--- src/rtl/load_use_interlock_unit.sv ---
// load_use_interlock_unit
// Load-use interlock between the IF/ID and ID/RR pipeline registers. It finds
// a load in ID/RR whose destination is a true source operand of the
// instruction in IF/ID. When it finds one, it holds PC and IF/ID for
// LOAD_STALL cycles and injects bubbles into ID/RR. A taken branch overrides
// the interlock and flushes IF/ID.
//
// Optional feature: define HAZARD_PERF_CNT_EN to build a saturating stall-cycle
// counter. Without the macro, stall_cnt is constant zero and stall_cnt_clr is
// ignored.

module load_use_interlock_unit #(
    parameter int REG_ADDR_W = 5,
    parameter int LOAD_STALL = 1,
    parameter int CNT_W      = 16
) (
    input  logic                  clk,
    input  logic                  rst_n,
    input  logic                  MemRead_id_rr,
    input  logic [REG_ADDR_W-1:0] rt_id_rr,
    input  logic [31:0]           Instruction_code_IfId,
    input  logic                  branch_taken,
    output logic                  stall,
    output logic                  bubble,
    output logic                  flush_IfId,
    input  logic                  stall_cnt_clr,
    output logic [CNT_W-1:0]      stall_cnt
);

    typedef enum logic [0:0] {
        IDLE = 1'b0,
        HOLD = 1'b1
    } state_e;

    localparam logic [3:0] HOLD_INIT = 4'(LOAD_STALL - 1);

    state_e                state_q;
    state_e                state_d;
    logic [3:0]            cnt_q;
    logic [3:0]            cnt_d;

    logic [5:0]            opcode;
    logic [REG_ADDR_W-1:0] rsAddr;
    logic [REG_ADDR_W-1:0] rtAddr;
    logic                  rtUsed;
    logic                  hazard;

    logic                  stallRaw;
    logic                  bubbleRaw;
    logic                  flushRaw;

    // The immediate / funct bits carry no register specifiers for this check
    logic                  unusedInstrBits;
    assign unusedInstrBits = ^Instruction_code_IfId[15:0];

    // Decode which fields of the IF/ID instruction are read as source operands
    always_comb begin
        opcode = Instruction_code_IfId[31:26];
        rsAddr = REG_ADDR_W'(Instruction_code_IfId[25:21]);
        rtAddr = REG_ADDR_W'(Instruction_code_IfId[20:16]);
        rtUsed = 1'b0;
        case (opcode)
            6'h00,
            6'h04,
            6'h05,
            6'h2B:   rtUsed = 1'b1;
            default: rtUsed = 1'b0;
        endcase
    end

    // Load-use comparison; register zero never produces a hazard
    always_comb begin
        hazard = 1'b0;
        if (MemRead_id_rr && (rt_id_rr != '0)) begin
            hazard = (rsAddr == rt_id_rr) || (rtUsed && (rtAddr == rt_id_rr));
        end
    end

    // Interlock state register with its remaining-hold counter
    always_ff @(posedge clk or negedge rst_n) begin
        if (!rst_n) begin
            state_q <= IDLE;
            cnt_q   <= 4'd0;
        end else begin
            state_q <= state_d;
            cnt_q   <= cnt_d;
        end
    end

    // Next-state and raw output decode; a taken branch wins over any stall
    always_comb begin
        state_d   = state_q;
        cnt_d     = cnt_q;
        stallRaw  = 1'b0;
        bubbleRaw = 1'b0;
        flushRaw  = 1'b0;

        if (branch_taken) begin
            flushRaw  = 1'b1;
            bubbleRaw = 1'b1;
            stallRaw  = 1'b0;
            state_d   = IDLE;
            cnt_d     = 4'd0;
        end else begin
            case (state_q)
                IDLE: begin
                    stallRaw  = hazard;
                    bubbleRaw = hazard;
                    if (hazard && (LOAD_STALL > 1)) begin
                        state_d = HOLD;
                        cnt_d   = HOLD_INIT;
                    end
                end
                HOLD: begin
                    stallRaw  = 1'b1;
                    bubbleRaw = 1'b1;
                    cnt_d     = cnt_q - 4'd1;
                    if (cnt_q == 4'd1) begin
                        state_d = IDLE;
                    end
                end
                default: begin
                    state_d = IDLE;
                    cnt_d   = 4'd0;
                end
            endcase
        end
    end

    // While reset is held all control outputs stay quiet
    always_comb begin
        stall      = rst_n & stallRaw;
        bubble     = rst_n & bubbleRaw;
        flush_IfId = rst_n & flushRaw;
    end

`ifdef HAZARD_PERF_CNT_EN

    logic [CNT_W-1:0] stallCnt_q;
    logic [CNT_W-1:0] stallCnt_d;

    // Saturating stall-cycle count; the clear wins over the increment
    always_comb begin
        stallCnt_d = stallCnt_q;
        if (stall_cnt_clr) begin
            stallCnt_d = '0;
        end else if (stall && (stallCnt_q != {CNT_W{1'b1}})) begin
            stallCnt_d = stallCnt_q + {{(CNT_W-1){1'b0}}, 1'b1};
        end
    end

    // Performance counter register
    always_ff @(posedge clk or negedge rst_n) begin
        if (!rst_n) begin
            stallCnt_q <= '0;
        end else begin
            stallCnt_q <= stallCnt_d;
        end
    end

    assign stall_cnt = stallCnt_q;

`else

    logic unusedStallCntClr;
    assign unusedStallCntClr = stall_cnt_clr;

    assign stall_cnt = '0;

`endif

endmodule

--- config.mk ---
export PLATFORM = asap7
export DESIGN_NAME = load_use_interlock_unit
export DESIGN_NICKNAME = d
export VERILOG_FILES = /design/src/rtl/load_use_interlock_unit.sv
export SDC_FILE = /design/constraint.sdc
export NUM_CORES = 1
export LEC_CHECK = 0
export ABC_AREA = 1
export BUFFER_PORTS_ARGS = -buffer_cell BUFx3_ASAP7_75t_R
export CAP_MARGIN = 20
export CELL_PAD_IN_SITES_DETAIL_PLACEMENT = 0
export CELL_PAD_IN_SITES_GLOBAL_PLACEMENT = 1
export CORE_ASPECT_RATIO = 2
export CORE_UTILIZATION = 26
export CORNER = BC
export CTS_CLUSTER_SIZE = 12
export DETAILED_ROUTE_END_ITERATION = 10
export PLACE_DENSITY = 0.87
export SYNTH_ARGS = -nofsm -noshare
export SYNTH_HDL_FRONTEND = slang
export SYNTH_SLANG_ARGS = --single-unit
export TNS_END_PERCENT = 30
--- constraint.sdc ---
# times in ps, capacitances in fF
create_clock -name clk -period 164 [get_ports clk]
set_input_delay 8.2 -clock clk [delete_from_list [all_inputs] [get_ports clk]]
set_output_delay 8.2 -clock clk [all_outputs]
set_load 1 [all_outputs]
---- Word-level counts from Yosys, hierarchy flattened ----
Index checks and enable logic that the tools add are counted.
operators by class
  equal/unequal tests ..................... 6
  reductions and logical operators ........ 7
  $add $sub $neg .......................... 1
  multiplexer cells ....................... 11
  bitwise gates (word level) .............. 4
operators by type and width
  kind                                                 count
  equality test 6 x 3 -> 1 bit, second input constant  2
  equality test 5 bit                                  2
  two-way mux 1 bit                                    8
  two-way mux 4 bit                                    2
  equality test 6 bit, second input constant           1
  zero test 6 bit                                      1
  nonzero test 5 bit                                   1
  equality test 4 x 1 -> 1 bit, second input constant  1
  OR reduction 4 bit                                   1
  subtractor 4 x 1 -> 4 bit, second input constant     1
  AND 1 bit                                            3
  logical AND 1 bit                                    2
  case mux 1 bit (2 select lines)                      1
  nonzero test 2 bit                                   1
  logical OR 1 bit                                     1
  inverter 1 bit                                       1
word-level totals
  bits of input ports ..................... 42
  register bits after elaboration ......... 5
  output and inout port bits .............. 19
  word-level logic and storage cells ...... 31

---- Depth between registers and ports, before layout ----
Gate-level depths: netlist (run 1).
  depth after elaboration ................. 9
  gate-level depth with buffers ........... 8
  depth with buffers taken out ............ 8

---- Worst setup path after synthesis (run 1) ----
OpenSTA, ideal clock, no wires.
  kind .................................... reg-to-reg
  start point ............................. reg state_q
  end point ............................... reg cnt_q[3]
  cell stages (with the launch flop) ...... 6
  clock period less this slack ............ 134.4 ps
  buffers on the path ..................... 0
  arrival ................................. 119.7 ps
  slack ................................... 29.6 ps
  data required time ...................... 149.3 ps
  library setup time ...................... 14.7 ps
  cells stage by stage .................... DFFASRHQNx1 > INVx3 > AND3x1 > NAND2x1 > AOI21x1 > OA21x2
on the way
  longest elaborated chain between the ends .. 1
RTL lines
  item                          line  text
  start, declared               37    state_e state_q;
  start signal, assigned        85    state_q <= state_d;
  nonzero test 2 bit (no line)  -
  end signal, assigned          86    cnt_q <= cnt_d;
  end, declared                 39    logic [3:0] cnt_q;
Every way passes these cells.
A chain may end at the register's enable or synchronous reset.

---- Worst setup path after layout (run 1) ----
Same ends and word-level chain as after synthesis.

==> flow_summary.ini, run 1 <==
[timing]
rsz0062_at_grt = false
final_hold_viol_count = 0
holdWs_ps = 1.35
setup-tns-final_ps = 0
maxSlewHeadroom_pct = 89.3
fmax_ghz = 7.09
fin_crit_ps = 141
setup_viol = 0
slew_violations = 0
tightest_slew_ps = 34.2
skew_ps = 0.975
fin_crit_sh_pct = 86.0

[finish]
fin_util_pct = 40.0
area_growth_syn_to_layout_pct = 48.6
instances_no_fill = 176
stdcell_area_um2 = 13.1
nets = 159
diodes = 0
drive_gt1_share_pct = 43.1

[worst_setup_path]
cp.arrival_ps = 153
path_delay_family = flip-flops
path_max_fanout = 4
start_kind = flop
cp.required_ps = 176
reg2regPathDepth = 5
critical_path.cell_chain = INVx3 > AND3x1 > NAND2x1 > AOI21x1 > OA21x2
r2r_end = cnt_q[3]$_DFFE_PN0P_
end_kind = flop
timing.rr.start = state_q$_DFF_PN0_
r2r_slack_ps = 23
slowest_stage = DFFASRHQNx1
path_buf_inv = 1
cp_slowest_stage_delay_ps = 48
startpoint = state_q$_DFF_PN0_
path_class = reg -> reg

[drt]
wl_m3_um = 63
wl_m4_um = 29
antenna_left = 0
wl_m2_um = 48
totalWireLength_um = 166
drc = 0
vias = 654
wl_per_cell_um = 0.943
drt_pass1_iterations = 2
drt_iter0_markers = 9
avgViaCountPerCell = 3.72

[job]
maxCapViolCount = 0

[logic_synthesis]
ys_seq_area_share_pct = 21.5
synth_area_per_cell_um2 = 0.112
ys_types = 23
syn_area_um2 = 8.82
yosys_warnings = 1
postSynthCellCount = 79
synth-seq-cells = 5

[power]
p_per_area_nw_per_um2 = 10400
peakVddDrop_v = 0.00185
p_leak_nw = 6.76

[placement]
io_buffers = 27
numPlacedInstances = 169
place_area_um2 = 12.6
dp_hpwl_um = 153
gp_congestion = 0.497

[hold_path]
min_to = cnt_q[2]$_DFFE_PN0P_
min-delay-start = branch_taken
min_path_type = in -> reg
holdPathStages = 3

[floorplanning]
coreArea_um2 = 32.8
start_util_pct = 26.9
die_area_um2 = 62.6
die_h_um = 10.2
boundaryPins = 61
die_w_um = 6.12
rows = 30

[grt]
grt_usage_pct = 3.58
first_global_vias = 739
grt_first_pass_wirelength_um = 277
grt-ovfl-total = 0
grt_max_degree = 6

[clock_network]
cts_tree = done
clock-root-buffer = BUFx2
clkSlewWorstSetupHoldPaths_ps = 9
ctsResizeCount = 0
clock_latency_ps = 26
htree_levels = 1
cts_buffer_depth = 2
cts_buffers = 3
cts_sinks = 5

[outcome]
status = complete, no violations
==> metrics by stage <==
step | worst slack, ps | power (mW)
after floorplan | 29.6 | 0.0660
after detailed placement | 24.8 | 0.0845
after CTS | 22.6 | 0.137
final | 23.0 | 0.136
after global placement | 25.4 | 0.0842
after global routing | 18.7 | 0.142
==> layer usage <==
layer | vias to the layer above | track usage (%) | share of wire, %
M7 | - | 0 | 0
M4 | 22 | 2.26 | 17
M5 | 0 | 3.83 | 14
M2 | 302 | 5.81 | 29
M6 | 0 | 0 | 0
M1 | 276 | - | -
M3 | 54 | 6.08 | 38
==> where the power goes <==
part / leakage (nW) / switching (mW) / internal [mW]
combinational: 6.09 / 0.0273 / 0.0335
sequential: 0.496 / 0.0000000000000000534 / 0.0248
clock: 0.174 / 0.0186 / 0.0319
total: 6.76 / 0.0459 / 0.0902
==> cells in the final DEF (no fill, tap or decap), types with 3 or more instances in the layout <==
cell type | netlist | layout
BUFx3 | 0 | 27
BUFx2 | 16 | 7
NAND2x1 | 6 | 6
OAI21x1 | 3 | 3
NOR2x1 | 7 | 7
AND2x2 | 3 | 3
TIELOx1 | 1 | 16
XOR2x1 | 3 | 3
OA21x2 | 3 | 3
INVx1 | 8 | 8
XOR2x2 | 3 | 3
DFFASRHQNx1 | 5 | 5
AOI21x1 | 5 | 5
TIEHIx1 | 1 | 5
==> tightest hold or removal path, stage by stage <==
cell     delay (ps)
BUFx2            10
BUFx3            14
AOI21x1           6
==> flip-flops by register name (all words and copies together) (netlist names) <==
register / count
cnt_q: 4
state_q: 1
==> worst max-delay path by stage <==
stage	endpoint	cells after the start	slack (ps)
after floorplan	cnt_q[3]$_DFFE_PN0P_	5	30
after global placement	cnt_q[3]$_DFFE_PN0P_	5	25
after detailed placement	cnt_q[3]$_DFFE_PN0P_	5	25
after CTS	cnt_q[3]$_DFFE_PN0P_	5	23
after global routing	cnt_q[3]$_DFFE_PN0P_	5	19
final	cnt_q[3]$_DFFE_PN0P_	5	23
==> synth_stat cells <==
library cell	number	area share, %
XNOR2x2	2	3.6
INVx1	8	4.0
OR2x2	2	2.0
TIELOx1	1	0.50
DFFASRHQNx1	5	21
BUFx2	16	13
XNOR2x1	1	2.0
AND3x1	2	2.0
OR4x1	1	1.2
OAI21x1	3	4.0
INVx3	2	1.7
NAND3x1	2	3.6
AND2x2	3	3.0
INVx2	1	0.66
OA21x2	3	3.5
OR5x1	1	1.3
TIEHIx1	1	0.50
AO21x1	1	0.99
NOR2x1	7	6.9
XOR2x1	3	6.0
AOI21x1	5	6.6
NAND2x1	6	6.0
XOR2x2	3	5.5
==> area by class of cell <==
class                           count  area (um2)
Clock buffer                        4       0.292
Fill cell                         195        19.7
Inverter                           11       0.554
Multi-Input combinational cell     45        5.12
Sequential cell                     5        1.90
Tap cell                           60        1.75
Tie cell                           21       0.919
Timing Repair Buffer               30        2.58
==> kinds of logic (layout without fill, tap and decap cells) <==
family	after synthesis	after routing	synth area share, %
AO/OA/AOI/OAI	12	12	15.0
buffers and inverters	27	45	19.5
flip-flops	5	5	21.5
XOR/XNOR	9	9	17.0
other	2	21	0.992
AND/OR/NAND/NOR	24	24	26.0
==> repair_timing <==
action / 4_1_cts / 5_1_grt
endpoints found under the hold margin: 7 / 0
hold buffers: 3 / 0
setup buffers: 0 / 0
(Power assumes the default switching activity.)
==> run 2: changes to the inputs <==
--- a/config.mk
+++ b/config.mk
@@ -11,11 +11,12 @@
 export CELL_PAD_IN_SITES_DETAIL_PLACEMENT = 0
 export CELL_PAD_IN_SITES_GLOBAL_PLACEMENT = 1
 export CORE_ASPECT_RATIO = 2
-export CORE_UTILIZATION = 26
+export CORE_UTILIZATION = 27
 export CORNER = BC
+export CTS_BUF_LIST = BUFx4_ASAP7_75t_R
 export CTS_CLUSTER_SIZE = 12
 export DETAILED_ROUTE_END_ITERATION = 10
-export PLACE_DENSITY = 0.87
+export PLACE_DENSITY = 0.9
 export SYNTH_ARGS = -nofsm -noshare
 export SYNTH_HDL_FRONTEND = slang
 export SYNTH_SLANG_ARGS = --single-unit
==> flow_summary.ini, run 2 (synthesized netlist as in run 1, its figures left out) <==
[outcome]
status = complete, no violations

[drt]
drt_iter0_markers = 8
wl_m4_um = 35
totalWireLength_um = 183
drc = 0
antenna_left = 0
wl_per_cell_um = 1.04
vias = 655
wl_m2_um = 44
wl_m3_um = 95
drt_pass1_iterations = 2
avgViaCountPerCell = 3.72

[worst_setup_path]
start_kind = flop
critical_path.cell_chain = INVx3 > AND3x1 > NAND2x1 > AOI21x1 > OA21x2
cp.arrival_ps = 163
timing.rr.start = state_q$_DFF_PN0_
path_max_fanout = 4
path_class = reg -> reg
cp_slowest_stage_delay_ps = 49
path_buf_inv = 1
slowest_stage = DFFASRHQNx1
end_kind = flop
cp.required_ps = 184
path_delay_family = flip-flops
startpoint = state_q$_DFF_PN0_

[power]
total_power_mw = 0.164
p_per_area_nw_per_um2 = 12300
p_leak_nw = 6.98
peakVddDrop_v = 0.00544

[placement]
dp_hpwl_um = 172
dp_slack_ps = 22.4
io_buffers = 27
gp_congestion = 0.537
numPlacedInstances = 167

[clock_network]
clock_latency_ps = 33
cts_setup_buffers = 0
cts_buffer_depth = 2
cts_sinks = 5
cts_buffers = 3
clock-root-buffer = BUFx4
clkSlewWorstSetupHoldPaths_ps = 8
htree_levels = 1
cts_tree = done

[timing]
final_hold_viol_count = 0
fmax_ghz = 7.01
setup_ws_ps = 21.3
tightest_slew_ps = 35.5
slew_violations = 0
maxSlewHeadroom_pct = 88.9
skew_ps = 0.647
rsz0062_at_grt = false
setup-tns-final_ps = 0
setup_viol = 0
fin_crit_ps = 143
fin_crit_sh_pct = 87.0

[finish]
diodes = 0
largest_register_ffs = 4
instances_no_fill = 176
layout_common_cells = BUFx3, TIELOx1, INVx1
area_growth_syn_to_layout_pct = 50.9
nets = 161
top_register = cnt_q
layout_commonest_cell = BUFx3
drive_gt1_share_pct = 44.1
top_regs = cnt_q (4), state_q (1)

[floorplanning]
die_w_um = 6.04
coreArea_um2 = 31.3
boundaryPins = 61
die_h_um = 10.1
rows = 29
start_util_pct = 28.2
die_area_um2 = 60.9

[grt]
grtUsagem3_pct = 9.12
grt-ovfl-total = 0
m2_usage_pct = 5.68
grt_first_pass_wirelength_um = 318
grt_max_degree = 6
grt-busiest-layer = M3
grt_usage_pct = 4.25
m4_usage_pct = 4.08
first_global_vias = 764

[job]
maxCapViolCount = 0

[hold_path]
min-delay-start = branch_taken
min_path_type = in -> reg
-- run 2: what timing repair did --
action                    4_1_cts  5_1_grt
gates resized for setup         0        0
hold endpoints to repair        8        0
hold buffers                    5        0
-- run 2: final cells by class --
cell class	instances	area (um2)
Clock buffer	4	0.408
Fill cell	183	18.0
Inverter	11	0.554
Multi-Input combinational cell	45	5.12
Sequential cell	5	1.90
Tap cell	58	1.69
Tie cell	21	0.919
Timing Repair Buffer	32	2.73
-- run 2: worst reg2reg max path, stage delays in order (launching register included) --
cell and delay [ps]:
DFFASRHQNx1 49, INVx3 12, AND3x1 26, NAND2x1 15, AOI21x1 11, OA21x2 16
-- run 2: where the power goes --
| group | switching [mW] | leakage [nW] | internal [mW] |
|---|---|---|---|
| combinational | 0.0279 | 6.18 | 0.0343 |
| sequential | 0.0000000000000000552 | 0.496 | 0.0248 |
| clock | 0.0190 | 0.304 | 0.0576 |
| total | 0.0469 | 6.98 | 0.117 |
-- run 2: final timing paths --
| check | end | slack, ps | depth (start not counted) |
|---|---|---|---|
| setup / recovery | cnt_q[3]$_DFFE_PN0P_ | 21 | 5 |
| hold / removal | cnt_q[3]$_DFFE_PN0P_ | 4 | 4 |
| setup reg to reg | cnt_q[3]$_DFFE_PN0P_ | 21 | 5 |
| hold reg to reg | cnt_q[3]$_DFFE_PN0P_ | 54 | 1 |
| max in group asynchronous | state_q$_DFF_PN0_ | 145 | 4 |
| min in group asynchronous | cnt_q[3]$_DFFE_PN0P_ | 7 | 4 |
-- run 2: metal layers --
metal  up-vias  part of all wire [%]
M2         312                    24
M1         278                     -
M4          11                    19
M6           0                     0
M5           0                   4.4
M3          54                    52
M7           -                     0
-- run 2: per-stage QoR --
step                hold WS (ps)  util (%)  area [um2]
global placement            7.34      40.1        12.5
finish                      3.84      42.5        13.3
global route                4.59      42.5        13.3
CTS                         3.11      42.5        13.3
floorplan                  -8.70         -        9.65
detailed placement          7.83      40.1        12.5
==> run 3: changes to the inputs <==
--- a/config.mk
+++ b/config.mk
@@ -5,13 +5,11 @@
 export SDC_FILE = /design/constraint.sdc
 export NUM_CORES = 1
 export LEC_CHECK = 0
-export ABC_AREA = 1
 export BUFFER_PORTS_ARGS = -buffer_cell BUFx3_ASAP7_75t_R
 export CAP_MARGIN = 20
 export CELL_PAD_IN_SITES_DETAIL_PLACEMENT = 0
 export CELL_PAD_IN_SITES_GLOBAL_PLACEMENT = 1
-export CORE_ASPECT_RATIO = 2
-export CORE_UTILIZATION = 27
+export CORE_UTILIZATION = 26
 export CORNER = BC
 export CTS_BUF_LIST = BUFx4_ASAP7_75t_R
 export CTS_CLUSTER_SIZE = 12
==> flow_summary.ini, run 3 <==
[outcome]
status = complete, no violations

[logic_synthesis]
synth-main-ff-cell = DFFASRHQNx1
synth.top_cell.area_share_pct = 23.9
synth_area_leader_cell = DFFASRHQNx1
async_reset_ff_share_pct = 100
ys_types = 19
syn_area_um2 = 7.93
ys_seq_area_share_pct = 23.9
synth_commonest_cells = BUFx2, XNOR2x2, INVx1, AND2x2, DFFASRHQNx1
postSynthCellCount = 67
synth_area_per_cell_um2 = 0.118
yosysMostFrequentCell = BUFx2
synth-seq-cells = 5
ys_top_cells_by_area = DFFASRHQNx1, XNOR2x2, BUFx2
yosys_warnings = 1

[timing]
rsz0062_at_grt = true
skew_ps = 0.620
setup_viol = 0
setup_ws_ps = 2.98
maxSlewHeadroom_pct = 91.6
fin_crit_sh_pct = 98.2
final_hold_viol_count = 0
tightest_slew_ps = 27.0
setup-tns-final_ps = 0
fmax_ghz = 6.21
fin_crit_ps = 161
slew_violations = 0

[floorplanning]
coreArea_um2 = 29.5
rows = 20
start_util_pct = 26.9
die_w_um = 7.52
boundaryPins = 61
die_h_um = 7.52
die_area_um2 = 56.6

[power]
pwr-share-seq_pct = 16.0
p_per_area_nw_per_um2 = 13000
power.switching_mw = 0.0381
p_leak_nw = 6.86
peakVddDrop_v = 0.00525
pwr-share-clk_pct = 49.4
combinationalPowerShare_pct = 34.6
power.internal_mw = 0.117
swShare_pct = 24.5

[drt]
avgViaCountPerCell = 4.40
drt_iter0_markers = 1
totalWireLength_um = 170
vias = 642
wl_per_cell_um = 1.16
antenna_left = 0
drc = 0
drt_pass1_iterations = 3

[grt]
grt-busiest-layer = M2
grtUsagem3_pct = 6.34
grt_max_degree = 7
grt_usage_pct = 4.02
m4_usage_pct = 4.96
grt_first_pass_wirelength_um = 298
grt-ovfl-total = 0
first_global_vias = 711
m2_usage_pct = 7.16

[finish]
largest_register_ffs = 4
nets = 149
fill_cells = 160
seq_area_um2 = 1.90
multi_input_area_um2 = 4.52
layout_commonest_cell = BUFx3
layout_common_cells = BUFx3, TIELOx1, XNOR2x2
top_regs = cnt_q (4), state_q (1)
drive_gt1_share_pct = 55.7
top_register = cnt_q
area_growth_syn_to_layout_pct = 50.4
diodes = 0

[hold_path]
min-delay-start = branch_taken
holdPathStages = 4
min_path_type = in -> reg
min_to = state_q$_DFF_PN0_

[clock_network]
cts_tree = done
cts_buffer_depth = 2
cts_sinks = 5
clock-root-buffer = BUFx4
cts_buffers = 3
clkSlewWorstSetupHoldPaths_ps = 8
htree_levels = 1
clock_latency_ps = 33

[placement]
dp_hpwl_um = 157
io_buffers = 27
dp_slack_ps = 19.1
gp_congestion = 0.502

[worst_setup_path]
path_class = reg -> out
path_max_fanout = 6
cp.arrival_ps = 153
end_kind = output port
timing.rr.start = state_q$_DFF_PN0_
cp.required_ps = 156
start_kind = flop
r2r_end = cnt_q[3]$_DFFE_PN0P_
r2r_slack_ps = 12
reg2regPathDepth = 5

[job]
maxCapViolCount = 0
[run 3: cell types whose count changed after synthesis, sizes merged, moves of 2 or more]
cell   previous run  this run
AND2              3         5
AND4              0         4
AOI21             5         1
INV              11         6
NAND2             6         0
NAND3             2         0
NOR2              7         2
OA211             0         2
OAI21             3         0
OR2               2         0
OR3               0         4
XNOR2             3        11
XOR2              6         0
[run 3: metal layers]
layer,share of wire (%),vias to the layer above,routed length (um)
M7,0,-,0
M6,0,0,0
M5,4.7,0,8
M4,25,16,43
M3,40,53,68
M2,29,310,50
M1,-,263,-
[run 3: what timing repair did]
action,4_1_cts,5_1_grt
pin swaps,0,0
setup endpoints to repair,2,2
endpoints found under the hold margin,6,0
setup buffers,0,1
hold buffers,4,0
resized for setup,1,0
[run 3: power groups by stage]
stage	clock network [mW]	registers (mW)	logic, mW
after floorplan	0	0.0253	0.0347
after global placement	0	0.0253	0.0509
after detailed placement	0	0.0253	0.0516
after CTS	0.0773	0.0248	0.0537
after global routing	0.0802	0.0248	0.0564
final	0.0766	0.0248	0.0538
[run 3: worst max path at each step]
stage	cells past startpoint	slack, ps	startpoint	to
after floorplan	5	13	state_q$_DFF_PN0_	cnt_q[3]$_DFFE_PN0P_
after global placement	5	18	state_q$_DFF_PN0_	cnt_q[3]$_DFFE_PN0P_
after detailed placement	5	19	state_q$_DFF_PN0_	cnt_q[3]$_DFFE_PN0P_
after CTS	4	0.2	state_q$_DFF_PN0_	bubble
after global routing	4	-2	state_q$_DFF_PN0_	bubble
final	4	3	state_q$_DFF_PN0_	bubble
[run 3: cells by family after synthesis]
group                  Yosys count  share of synthesized area [%]
AO/OA/AOI/OAI                    9                           13.4
XOR/XNOR                        11                           22.4
buffers and inverters           22                           18.0
flip-flops                       5                           23.9
other                            2                           1.10
AND/OR/NAND/NOR                 18                           21.1
[run 3: metrics by stage]
step                      power (mW)  util (%)  cell area (um2)  hold slack (ps)  std cells
after CTS                      0.156      40.2             11.8             2.67        145
final                          0.155      40.5             11.9             2.93        146
after floorplan               0.0600         -             8.76            -8.70         86
after detailed placement      0.0769      38.1             11.2             7.46        138
after global placement        0.0762      38.1             11.2             6.85        138
after global routing           0.161      40.5             11.9             3.08        146
[run 3: layout make-up]
type	instances	share of cell area, %
inverters	6	2.32
multi-input cells	38	37.9
repair buffers	32	23.0
flip-flops and latches	5	15.9
tie cells	21	7.70
well taps	40	9.78
clock buffers	4	3.42
[run 3: critical path: stages (launching register included)]
cell and delay, ps:
DFFASRHQNx1 45, INVx2 13, OR3x1 21, OA211x2 25, BUFx3 13
